==> config.mk <==
export PLATFORM = ihp-sg13g2
export DESIGN_NAME = aixh_mxc_left_ptile_cell_ispe
export DESIGN_NICKNAME = d
export VERILOG_FILES = /design/src/rtl/aixh_mxc_left_ptile_cell_ispe.sv
export SDC_FILE = /design/constraint.sdc
export NUM_CORES = 1
export LEC_CHECK = 0
export BUFFER_PORTS_ARGS = -buffer_cell sg13g2_buf_2
export CAP_MARGIN = 15
export CORE_UTILIZATION = 59
export DETAILED_ROUTE_END_ITERATION = 8
export GPL_TIMING_DRIVEN = 0
export MAX_ROUTING_LAYER = Metal4
export PLACE_DENSITY = 0.77
export SLEW_MARGIN = 20
export SYNTH_ARGS = -nofsm -noshare
export SYNTH_HDL_FRONTEND = slang
export SYNTH_SLANG_ARGS = --single-unit
==> constraint.sdc <==
create_clock -name aixh_core_clk2x -period 3.53 [get_ports aixh_core_clk2x]
set_input_delay 0.706 -clock aixh_core_clk2x [delete_from_list [all_inputs] [get_ports aixh_core_clk2x]]
set_output_delay 0.706 -clock aixh_core_clk2x [all_outputs]
set_load 0.02 [all_outputs]
==> src/rtl/aixh_mxc_left_ptile_cell_ispe.sv <==
// Left-tile scaled integer PE: decode a 4/8/16-bit operand, multiply by an FP scale, round and emit a 48-bit fixed-point result.
// Optional saturation and sticky overflow flag enabled by defining AIXH_MXC_LISPE_SAT_EN.
module aixh_mxc_left_ptile_cell_ispe #(
  parameter int SM = 8
) (
  input  logic            aixh_core_clk2x,
  input  logic            aixh_core_rst,
  input  logic            enable,
  input  logic            ivalid,
  input  logic            nullify,
  input  logic [1:0]      prec_mode,
  input  logic            uint_mode,
  input  logic [15:0]     iwdata,
  input  logic [SM+4:0]   isdata,
  input  logic            stat_clr,
  output logic            ovalid,
  output logic [47:0]     omdata,
  output logic            ostat_ovf
);

  localparam int PW   = 16 + SM;
  // Wide enough for the largest left shift (40-SM) of a PW-bit product and for the rounding addend.
  localparam int MAGW = (SM > 32) ? (SM + 24) : 56;

  logic [16:0]    v_s;
  logic [15:0]    abs_s;

  logic           v1_r;
  logic [15:0]    abs1_r;
  logic           neg1_r;
  logic [SM-2:0]  mant1_r;
  logic [5:0]     exp1_r;

  logic           v2_r;
  logic [PW-1:0]  prod2_r;
  logic           neg2_r;
  logic [5:0]     exp2_r;

  logic           v3_r;
  logic [47:0]    mag3_r;
  logic           neg3_r;

  logic signed [7:0] sh_s;
  logic [6:0]        rsh_s;
  logic [MAGW-1:0]   wide_s;
  logic [47:0]       mag_s;

  // S1 operand decode to 17-bit signed value and its magnitude
  always_comb begin
    v_s   = 17'd0;
    abs_s = 16'd0;
    case (prec_mode)
      2'b00:   v_s = uint_mode ? {13'd0, iwdata[3:0]} : {{13{iwdata[3]}}, iwdata[3:0]};
      2'b01:   v_s = uint_mode ? {9'd0, iwdata[7:0]}  : {{9{iwdata[7]}}, iwdata[7:0]};
      default: v_s = {iwdata[15], iwdata};
    endcase
    if (nullify) begin
      abs_s = 16'd0;
    end else if (v_s[16]) begin
      abs_s = 16'(17'd0 - v_s);
    end else begin
      abs_s = v_s[15:0];
    end
  end

  // S3 shift by exponent-23-SM; right shifts round half-up on the magnitude
  always_comb begin
    sh_s  = $signed({2'b00, exp2_r}) - $signed(8'(23 + SM));
    rsh_s = 7'(8'd0 - sh_s);
    if (!sh_s[7]) begin
      wide_s = MAGW'(prod2_r) << sh_s[6:0];
    end else begin
      wide_s = (MAGW'(prod2_r) + (MAGW'(1) << (rsh_s - 7'd1))) >> rsh_s;
    end
  end

`ifdef AIXH_MXC_LISPE_SAT_EN
  logic sat_s;

  // Clamp magnitude to 2^47-1 so negated results stay symmetric
  always_comb begin
    sat_s = |wide_s[MAGW-1:47];
    if (sat_s) begin
      mag_s = {1'b0, {47{1'b1}}};
    end else begin
      mag_s = wide_s[47:0];
    end
  end

  // Sticky overflow; a saturating sample entering S3 wins over a coincident clear
  always_ff @(posedge aixh_core_clk2x) begin
    if (aixh_core_rst) begin
      ostat_ovf <= 1'b0;
    end else if (enable && v2_r && sat_s) begin
      ostat_ovf <= 1'b1;
    end else if (enable && stat_clr) begin
      ostat_ovf <= 1'b0;
    end
  end
`else
  logic unused_s;

  // Exact result wrapped modulo 2^48
  always_comb begin
    mag_s = wide_s[47:0];
  end

  assign unused_s  = ^{stat_clr, wide_s[MAGW-1:48]};
  assign ostat_ovf = 1'b0;
`endif

  // Valid chain and output register; omdata only updates on a valid result
  always_ff @(posedge aixh_core_clk2x) begin
    if (aixh_core_rst) begin
      v1_r   <= 1'b0;
      v2_r   <= 1'b0;
      v3_r   <= 1'b0;
      ovalid <= 1'b0;
      omdata <= 48'd0;
    end else if (enable) begin
      v1_r   <= ivalid;
      v2_r   <= v1_r;
      v3_r   <= v2_r;
      ovalid <= v3_r;
      if (v3_r) begin
        omdata <= neg3_r ? (48'd0 - mag3_r) : mag3_r;
      end
    end
  end

  // Data-path stages S1..S3, intentionally without reset
  always_ff @(posedge aixh_core_clk2x) begin
    if (enable) begin
      abs1_r  <= abs_s;
      neg1_r  <= v_s[16] & ~nullify;
      mant1_r <= isdata[SM-2:0];
      exp1_r  <= isdata[SM+4:SM-1];
      prod2_r <= PW'(abs1_r) * PW'({1'b1, mant1_r});
      neg2_r  <= neg1_r;
      exp2_r  <= exp1_r;
      mag3_r  <= mag_s;
      neg3_r  <= neg2_r;
    end
  end

endmodule
==> out/metrics.cfg, run 1 <==
[synthesis]
synth_cell_type_count = 39
synth_seq_area_share_pct = 23.86
synth_top_cell_by_area = dfrbpq_1
ys_top_cells_by_area = dfrbpq_1 (24%), xnor2_1 (8.4%), o21ai_1 (7.8%)
ys_seq_elements = 162
ys_warn_count = 1
yosysMostFrequentCell = nand2_1
synth_top_cell_area_share_pct = 23.86
synth_common_cells = nand2_1 (320), nor2_1 (287), o21ai_1 (287), buf_1 (228), a21oi_1 (214)
syn_area_um2 = 33270
ys.flop_type = dfrbpq_1
syn_inst = 2714
synth.avg_cell_area_um2 = 12.26

[clock_tree]
cts.sinks = 162
path_clk_slew_ns = 0.03
clk_latency_ns = 0.38
clockRootBuffer = buf_8
cts_tree = done
cts-htree-levels = 5
cts_buffer_depth = 3
postCtsHoldBufs = 0
cts_buffers = 49

[place]
io_buffers = 79
gp_congestion = 0.7590
postPlaceCellArea_um2 = 36470
hpwl_mm = 74.92

[hold_path]
hold_path_end = exp2_r[0]$_DFFE_PP_
min_path_type = reg -> reg
whs_path_depth = 2
min-delay-start = exp1_r[0]$_DFFE_PP_

[drt]
ant_nets = 0
wl_metal2_mm = 42.99
drtPass1Iterations = 5
dr_wl_metal3_mm = 35.42
first_iter_violations = 2289
wl_mm = 93.32
dr_wl_metal4_mm = 14.91
viasPerCell = 6.696
drc = 0
wl_per_cell_um = 28.45
vias = 21960

[worst_setup_path]
cp_common_cell = o21ai_1
crit_fanout = 8
start_kind = flip-flop
required_ns = 3.78
r2r_slack_ns = 0.08
crit_chain = buf_8, buf_8, buf_8, nor2b_2, nand3_1, a21oi_2, o21ai_1, buf_2, a221oi_1, o21ai_1, o21ai_1, a22oi_1, o21ai_1, a22oi_1, nor4_2, buf_1, nor2_1, xnor2_1, mux2_2, mux2_2, o21ai_1, a21oi_1, a221oi_1, a21oi_1
cpPeakStageDelay_ns = 0.24
cp.arrival_ns = 3.69
reg2reg_from = exp2_r[0]$_DFFE_PP_
reg2reg_depth = 24
endpoint_kind = flip-flop
crit_type = reg -> reg
crit_path_top_delay_cell = nor4_2
worstReg2RegEnd = mag3_r[9]$_DFFE_PP_

[floorplan]
io_pins = 88
num_rows = 62
coreArea_um2 = 55570
nWellTaps = 0
start_util_pct = 59.87
die_h_um = 272.5
die_area_um2 = 74230
die_w_um = 272.5

[cells_and_area]
diodes = 0
drive_gt1_share_pct = 9.878
final_cell_area_um2 = 39300
area_delta_synth_final_pct = 18.12
num-nets-final = 3318
utilization_pct = 70.72

[timing]
layout_min_cycle_time_ns = 3.446
rsz0062_at_grt = yes
slew_violations = 0
relSlewSlack_pct = 83.25
fmax_mhz = 290.2
drv_fanout = 1
final_hold_viol_count = 0
skew_ns = 0.01220
tns_ns = 0
setup_viol = 0
tightest_slew_ns = 0.4199
fin_crit_sh_pct = 97.63

[pwr]
leakagePower_nw = 1217
power.total_mw = 8.567
power_density_nw_per_um2 = 218.0
vdd_drop_max_v = 0.006698

[global_route]
antenna_found_initial = 0
first_global_vias = 19960
grt_pass1_wl_mm = 138.9
grt_usage_pct = 21.91
gr-total-overflow = 0
grt_max_degree = 17

[outcome]
violations = max-fanout violations
status = finished, violations left

[flow_run]
maxCapViolCount = 0

==> where the power goes <==
part	internal [mW]	switching [mW]	total, mW
logic	1.51	2.15	3.65
clock network	1.35	0.677	2.02
registers	2.81	0.0815	2.89
total	5.66	2.91	8.57
==> state kept, by name, indices dropped and copies added (netlist names) <==
register,flops
exp1_r,6
prod2_r,24
neg1_r,1
ovalid,1
mant1_r,7
v1_r,1
neg2_r,1
neg3_r,1
abs1_r,16
v3_r,1
omdata,48
exp2_r,6
v2_r,1
mag3_r,48
==> cell families after synthesis <==
family | after synthesis | synth area share (%)
multiplexers | 96 | 6.496
flip-flops | 162 | 23.86
AND/OR/NAND/NOR | 1122 | 28.57
XOR/XNOR | 262 | 11.43
buffers and inverters | 392 | 9.381
AO/OA/AOI/OAI | 678 | 20.22
other | 2 | 0.04363
==> worst max-delay path by stage <==
stage,start,to,slack (ns),depth (start not counted)
6_report,exp2_r[0]$_DFFE_PP_,mag3_r[9]$_DFFE_PP_,0.08,24
3_5_place_dp,mant1_r[6]$_DFFE_PP_,prod2_r[22]$_DFFE_PP_,-0.53,28
4_1_cts,mag3_r[0]$_DFFE_PP_,omdata[47]$_SDFFE_PP0P_,0.009,24
5_1_grt,mag3_r[0]$_DFFE_PP_,omdata[47]$_SDFFE_PP0P_,-0.08,22
3_3_place_gp,exp2_r[0]$_DFFE_PP_,mag3_r[9]$_DFFE_PP_,-0.24,24
2_1_floorplan,mag3_r[0]$_DFFE_PP_,omdata[47]$_SDFFE_PP0P_,0.52,23
==> metrics by stage <==
stage | instances | worst slack [ns] | hold slack (ns)
2_1_floorplan | 2875 | 0.5191 | 0.2676
3_3_place_gp | 2954 | -0.2386 | 0.2768
3_5_place_dp | 3135 | -0.5285 | 0.2896
4_1_cts | 3216 | 0.009124 | 0.2956
5_1_grt | 3280 | -0.07805 | 0.3171
6_report | 3280 | 0.08374 | 0.2904
==> repair_timing <==
action / in CTS / in global routing
setup buffers: 30 / 75
resized for setup: 37 / 107
pin swaps: 26 / 86
endpoints found under the setup margin: 35 / 29
==> routing by layer <==
layer	GRT usage (%)	vias to the layer above	part of all wire, %
Metal5	-	-	0
Metal4	4.308	0	16
Metal3	21.33	1737	38
Metal2	40.24	9891	46
Metal1	-	10330	-
==> critical path: cells and delay by family, from the launching register on <==
family,cells,cell delay [ns]
AOI/OAI and AO/OA,12,1.56
DFF,1,0.18
xor gates and xnor gates,1,0.15
muxes,2,0.38
and+or+nand+nor,4,0.55
buffers and inverters,5,0.47
==> layout by cell type (no fill, tap or decap), types with 8 or more instances in the layout <==
master and n:
nor2b_2 8, nand4_1 25, o21ai_1 287, dfrbpq_1 160
tiehi 162, buf_4 44, or3_1 10, or2_1 31
a21o_1 39, xor2_1 70, a21oi_2 11, and3_1 18
buf_16 16, buf_2 149, mux4_1 21, buf_1 448
nand2b_1 71, nor2_1 283, a221oi_1 49, inv_1 80
xnor2_1 192, nor4_1 17, nand3_1 67, nand2_1 315
and2_1 76, mux2_1 73, a22oi_1 86, buf_8 58
nor3_1 70, nor2b_1 59, nand3b_1 36, a21oi_1 205
==> cell type report <==
class,count,area (um^2)
inverter,80,439.1
clock buffer,49,1504
buffer,300,2694
timing repair buffer,366,3137
clock inverter,2,10.89
tie,163,1183
fill,2883,16270
sequential,162,7940
multi-input combinational,2158,22390
Note: power is estimated with default switching activity, not from simulation.
==> run 2, diff against run 1 <==
REMOVE_ABC_BUFFERS = 1   (was not set)
==> out/metrics.cfg, run 2 (same netlist as run 1, synthesis figures left out) <==
[outcome]
status = finished, violations left
violations = max-fanout violations

[drt]
first_iter_violations = 2016
drc = 0
drtPass1Iterations = 7
viasPerCell = 6.660
vias = 20570
wl_per_cell_um = 25.60
ant_nets = 0
wl_mm = 79.04

[timing]
layout_min_cycle_time_ns = 3.454
setup_ws_ns = 0.07577
fin_crit_sh_pct = 97.85
drv_fanout = 1
setup_viol = 0
fmax_mhz = 289.5
relSlewSlack_pct = 80.10
final_hold_viol_count = 0
skew_ns = 0.01091
slew_violations = 0
rsz0062_at_grt = yes
tightest_slew_ns = 0.4991
whs_ns = 0.2958
tns_ns = 0

[hold_path]
hold_path_end = exp2_r[2]$_DFFE_PP_
whs_path_depth = 2
min-delay-start = exp1_r[2]$_DFFE_PP_
min_path_type = reg -> reg

[clock_tree]
cts.sinks = 162
cts_buffers = 49
clockRootBuffer = buf_8
clk_latency_ns = 0.38
path_clk_slew_ns = 0.03
cts_buffer_depth = 3
cts_tree = done
cts-htree-levels = 5
postCtsHoldBufs = 0

[global_route]
gr-total-overflow = 0
grt_max_degree = 17
first_global_vias = 18850
grt_usage_pct = 18.56
grt_pass1_wl_mm = 122.1
antenna_found_initial = 0

[worst_setup_path]
required_ns = 3.77
endpoint_kind = flip-flop
crit_type = reg -> reg
crit_path_top_delay_cell = dfrbpq_2
worstReg2RegEnd = mag3_r[16]$_DFFE_PP_
cp_common_cell = o21ai_1
cp.arrival_ns = 3.70
reg2reg_from = exp2_r[1]$_DFFE_PP_
crit_fanout = 4
cpPeakStageDelay_ns = 0.22
start_kind = flip-flop
reg2reg_depth = 27
r2r_slack_ns = 0.08

[place]
io_buffers = 85
hpwl_mm = 61.40
preCtsSetupSlack_ns = -1.129
gp_congestion = 0.6258

[cells_and_area]
utilization_pct = 67.99
drive_gt1_share_pct = 9.715
final_cell_mix = nand2_1 (317), buf_1 (302), o21ai_1 (287)
largestRegisters = mag3_r x48, omdata x48, prod2_r x24
area_delta_synth_final_pct = 13.57
final_common_cell = nand2_1
num-nets-final = 3126
diodes = 0

[pwr]
power_density_nw_per_um2 = 218.4
p_switching_mw = 2.701
clkPwrFrac_pct = 24.1
vdd_drop_max_v = 0.005860
internal-power_mw = 5.551
seqPwrFrac_pct = 36.2
power.total_mw = 8.253
leakagePower_nw = 1314
swShare_pct = 32.73
p_comb_share_pct = 39.7

[floorplan]
die_h_um = 272.5
die_area_um2 = 74230
num_rows = 62
io_pins = 88
start_util_pct = 59.87
nWellTaps = 0
coreArea_um2 = 55570
die_w_um = 272.5

[flow_run]
maxCapViolCount = 0

-- run 2: worst max-delay path by stage --
stage	from	to	cells past startpoint
floorplan	exp2_r[1]$_DFFE_PP_	mag3_r[9]$_DFFE_PP_	18
global placement	exp2_r[1]$_DFFE_PP_	mag3_r[9]$_DFFE_PP_	18
detailed placement	exp2_r[1]$_DFFE_PP_	mag3_r[9]$_DFFE_PP_	24
CTS	abs1_r[1]$_SDFFCE_PP0P_	prod2_r[21]$_DFFE_PP_	25
global route	abs1_r[4]$_SDFFCE_PP0P_	prod2_r[21]$_DFFE_PP_	24
finish	exp2_r[1]$_DFFE_PP_	mag3_r[16]$_DFFE_PP_	27
-- run 2: repair_timing --
item,CTS,global route
setup buffers,40,69
resized for setup,52,150
gates cloned,0,0
setup endpoints to repair,35,36
pin swaps,32,65
-- run 2: critical path: cells and delay by family (launching register included) --
| kind | cells | cell delay [ns] |
|---|---|---|
| xor+xnor | 1 | 0.17 |
| compound gates | 12 | 1.55 |
| buf+inv | 9 | 0.77 |
| simple gates | 5 | 0.60 |
| flops | 1 | 0.22 |
-- run 2: power by group through the flow --
stage               logic [mW]  clock network (mW)  registers, mW
CTS                       3.03                2.01           2.97
global route              3.56                2.10           3.01
detailed placement        2.96                   0           2.99
floorplan                 2.04                   0           3.11
global placement          2.50                   0           3.24
finish                    3.28                1.99           2.99
-- run 2: cell type report --
type,count,area (um^2)
tie cells,163,1183
flip-flops and latches,162,7960
clock inverters,2,10.89
repair buffers,474,4229
multi-input cells,2158,22430
clock buffers,49,1504
inverters,80,464.5
fillers,2861,17790
-- run 2: metrics by stage --
step / cells / cell area, um^2
after floorplan: 2563 / 31760
after global placement: 2648 / 32530
after detailed placement: 2942 / 34660
after CTS: 3031 / 36660
after global routing: 3088 / 37780
final: 3088 / 37780
-- run 2: routing by layer --
metal	global-route usage (%)	up-vias	routed length (um)
Metal1	-	9931	-
Metal2	34.56	9228	38240
Metal3	19.09	1406	31250
Metal4	1.897	0	9557
Metal5	-	-	0
==> run 3, diff against run 2 <==
CORE_ASPECT_RATIO = 0.5   (was not set)
==> out/metrics.cfg, run 3 (same netlist as run 1, synthesis figures left out) <==
[worst_setup_path]
endpoint_kind = flip-flop
reg2reg_from = exp2_r[0]$_DFFE_PP_
reg2reg_depth = 25
cp_common_cell = o21ai_1
cpPeakStageDelay_ns = 0.24
crit_fanout = 8
crit_path_top_delay_cell = dfrbpq_2
cp.arrival_ns = 3.60
worstReg2RegEnd = mag3_r[10]$_DFFE_PP_
start_kind = flip-flop
required_ns = 3.70
r2r_slack_ns = 0.11
crit_type = reg -> reg

[floorplan]
die_w_um = 370.8
die_h_um = 202.9
die_area_um2 = 75240
nWellTaps = 0
coreArea_um2 = 55800
start_util_pct = 59.62
io_pins = 88
num_rows = 44

[timing]
slew_violations = 0
final_hold_viol_count = 0
fin_crit_sh_pct = 97.02
fmax_mhz = 292.0
tns_ns = 0
relSlewSlack_pct = 82.11
setup_ws_ns = 0.1052
tightest_slew_ns = 0.4486
skew_ns = 0.03021
drv_fanout = 1
layout_min_cycle_time_ns = 3.425
setup_viol = 0

[place]
io_buffers = 85
postPlaceCellArea_um2 = 34650
hpwl_mm = 59.03
preCtsSetupSlack_ns = -1.197
gp_congestion = 0.6773

[drt]
vias = 20240
drtPass1Iterations = 7
wl_mm = 77.86
dr_wl_metal4_mm = 6.905
ant_nets = 0
drc = 0
viasPerCell = 6.528
highest_layer = Metal4
wl_metal2_mm = 36.84
dr_wl_metal3_mm = 34.11
first_iter_violations = 1822
wl_per_cell_um = 25.11

[clock_tree]
clockRootBuffer = buf_16
cts_buffers = 49
cts.sinks = 162
cts_buffer_depth = 3
postCtsHoldBufs = 0
cts_tree = done
cts-htree-levels = 5
path_clk_slew_ns = 0.03
clk_latency_ns = 0.31

[hold_path]
min-delay-start = exp1_r[0]$_DFFE_PP_
hold_path_end = exp2_r[0]$_DFFE_PP_
whs_path_depth = 2
min_path_type = reg -> reg

[cells_and_area]
largestRegisters = mag3_r x48, omdata x48, prod2_r x24
final_cell_mix = nand2_1 (317), buf_1 (311), o21ai_1 (287)
diodes = 0
drive_gt1_share_pct = 9.739
num-nets-final = 3139
final_cell_area_um2 = 38610
final_common_cell = nand2_1
fillers = 2823
area_delta_synth_final_pct = 16.07

[pwr]
leakagePower_nw = 1300
vdd_drop_max_v = 0.009687
power_density_nw_per_um2 = 235.0

[global_route]
antenna_found_initial = 0
gr-total-overflow = 0
grt_max_degree = 17
grt_usage_pct = 17.65
first_global_vias = 19020
grt_pass1_wl_mm = 119.4

[outcome]
status = finished, violations left
violations = max-fanout violations

[flow_run]
maxCapViolCount = 0

==> run 3: metrics by stage <==
step	hold slack, ns	power, mW	cells	utilization (%)
2_1_floorplan	0.2646	5.149	2563	-
4_1_cts	0.2416	8.798	3026	66.93
5_1_grt	0.2613	9.455	3101	69.20
6_report	0.2801	9.073	3101	69.20
3_3_place_gp	0.2775	5.754	2648	58.29
3_5_place_dp	0.2785	5.929	2940	62.09
==> run 3: area by class of cell <==
| cell class | count | area [um^2] | share of cell area (%) |
|---|---|---|---|
| multi-input cells | 2158 | 22380 | 57.96 |
| flip-flops and latches | 162 | 7965 | 20.63 |
| clock inverters | 2 | 10.89 | 0.02819 |
| inverters | 80 | 460.9 | 1.193 |
| tie cells | 163 | 1183 | 3.064 |
| clock buffers | 49 | 2223 | 5.756 |
| repair buffers | 487 | 4389 | 11.37 |
==> run 3: where the power goes <==
group / internal (mW) / total, mW / switching, mW
sequential: 2.82 / 2.99 / 0.173
clock: 2.01 / 2.80 / 0.792
combinational: 1.40 / 3.28 / 1.88
total: 6.23 / 9.07 / 2.84
==> run 3: metal layers <==
metal	track usage (%)	vias to the layer above
Metal5	-	-
Metal4	0.7362	0
Metal3	20.72	1159
Metal2	30.69	9139
Metal1	-	9944
==> run 3: worst max path at each step <==
stage,from,endpoint,slack [ns],cells after the start
6_report,exp2_r[0]$_DFFE_PP_,mag3_r[10]$_DFFE_PP_,0.11,25
5_1_grt,exp2_r[3]$_DFFE_PP_,mag3_r[7]$_DFFE_PP_,-0.09,22
4_1_cts,abs1_r[3]$_SDFFCE_PP0P_,prod2_r[21]$_DFFE_PP_,0.003,24
3_5_place_dp,exp2_r[2]$_DFFE_PP_,mag3_r[9]$_DFFE_PP_,-1.20,24
3_3_place_gp,exp2_r[1]$_DFFE_PP_,mag3_r[19]$_DFFE_PP_,-2.43,18
2_1_floorplan,exp2_r[1]$_DFFE_PP_,mag3_r[9]$_DFFE_PP_,-0.81,18
==> run 3: worst max-delay path, delay by kind of cell, from the launching register on <==
kind,cells,cell delay (ns)
AO/OA/AOI/OAI,12,1.72
buffers and inverters,8,0.76
AND/OR/NAND/NOR,4,0.46
flip-flops,1,0.24
XOR/XNOR,1,0.12
==> run 3: what timing repair did <==
item,4_1_cts,5_1_grt
setup buffers,40,87
pin swaps,29,86
endpoints found under the setup margin,33,34
gates resized for setup,63,153
endpoints found under the hold margin,0,0
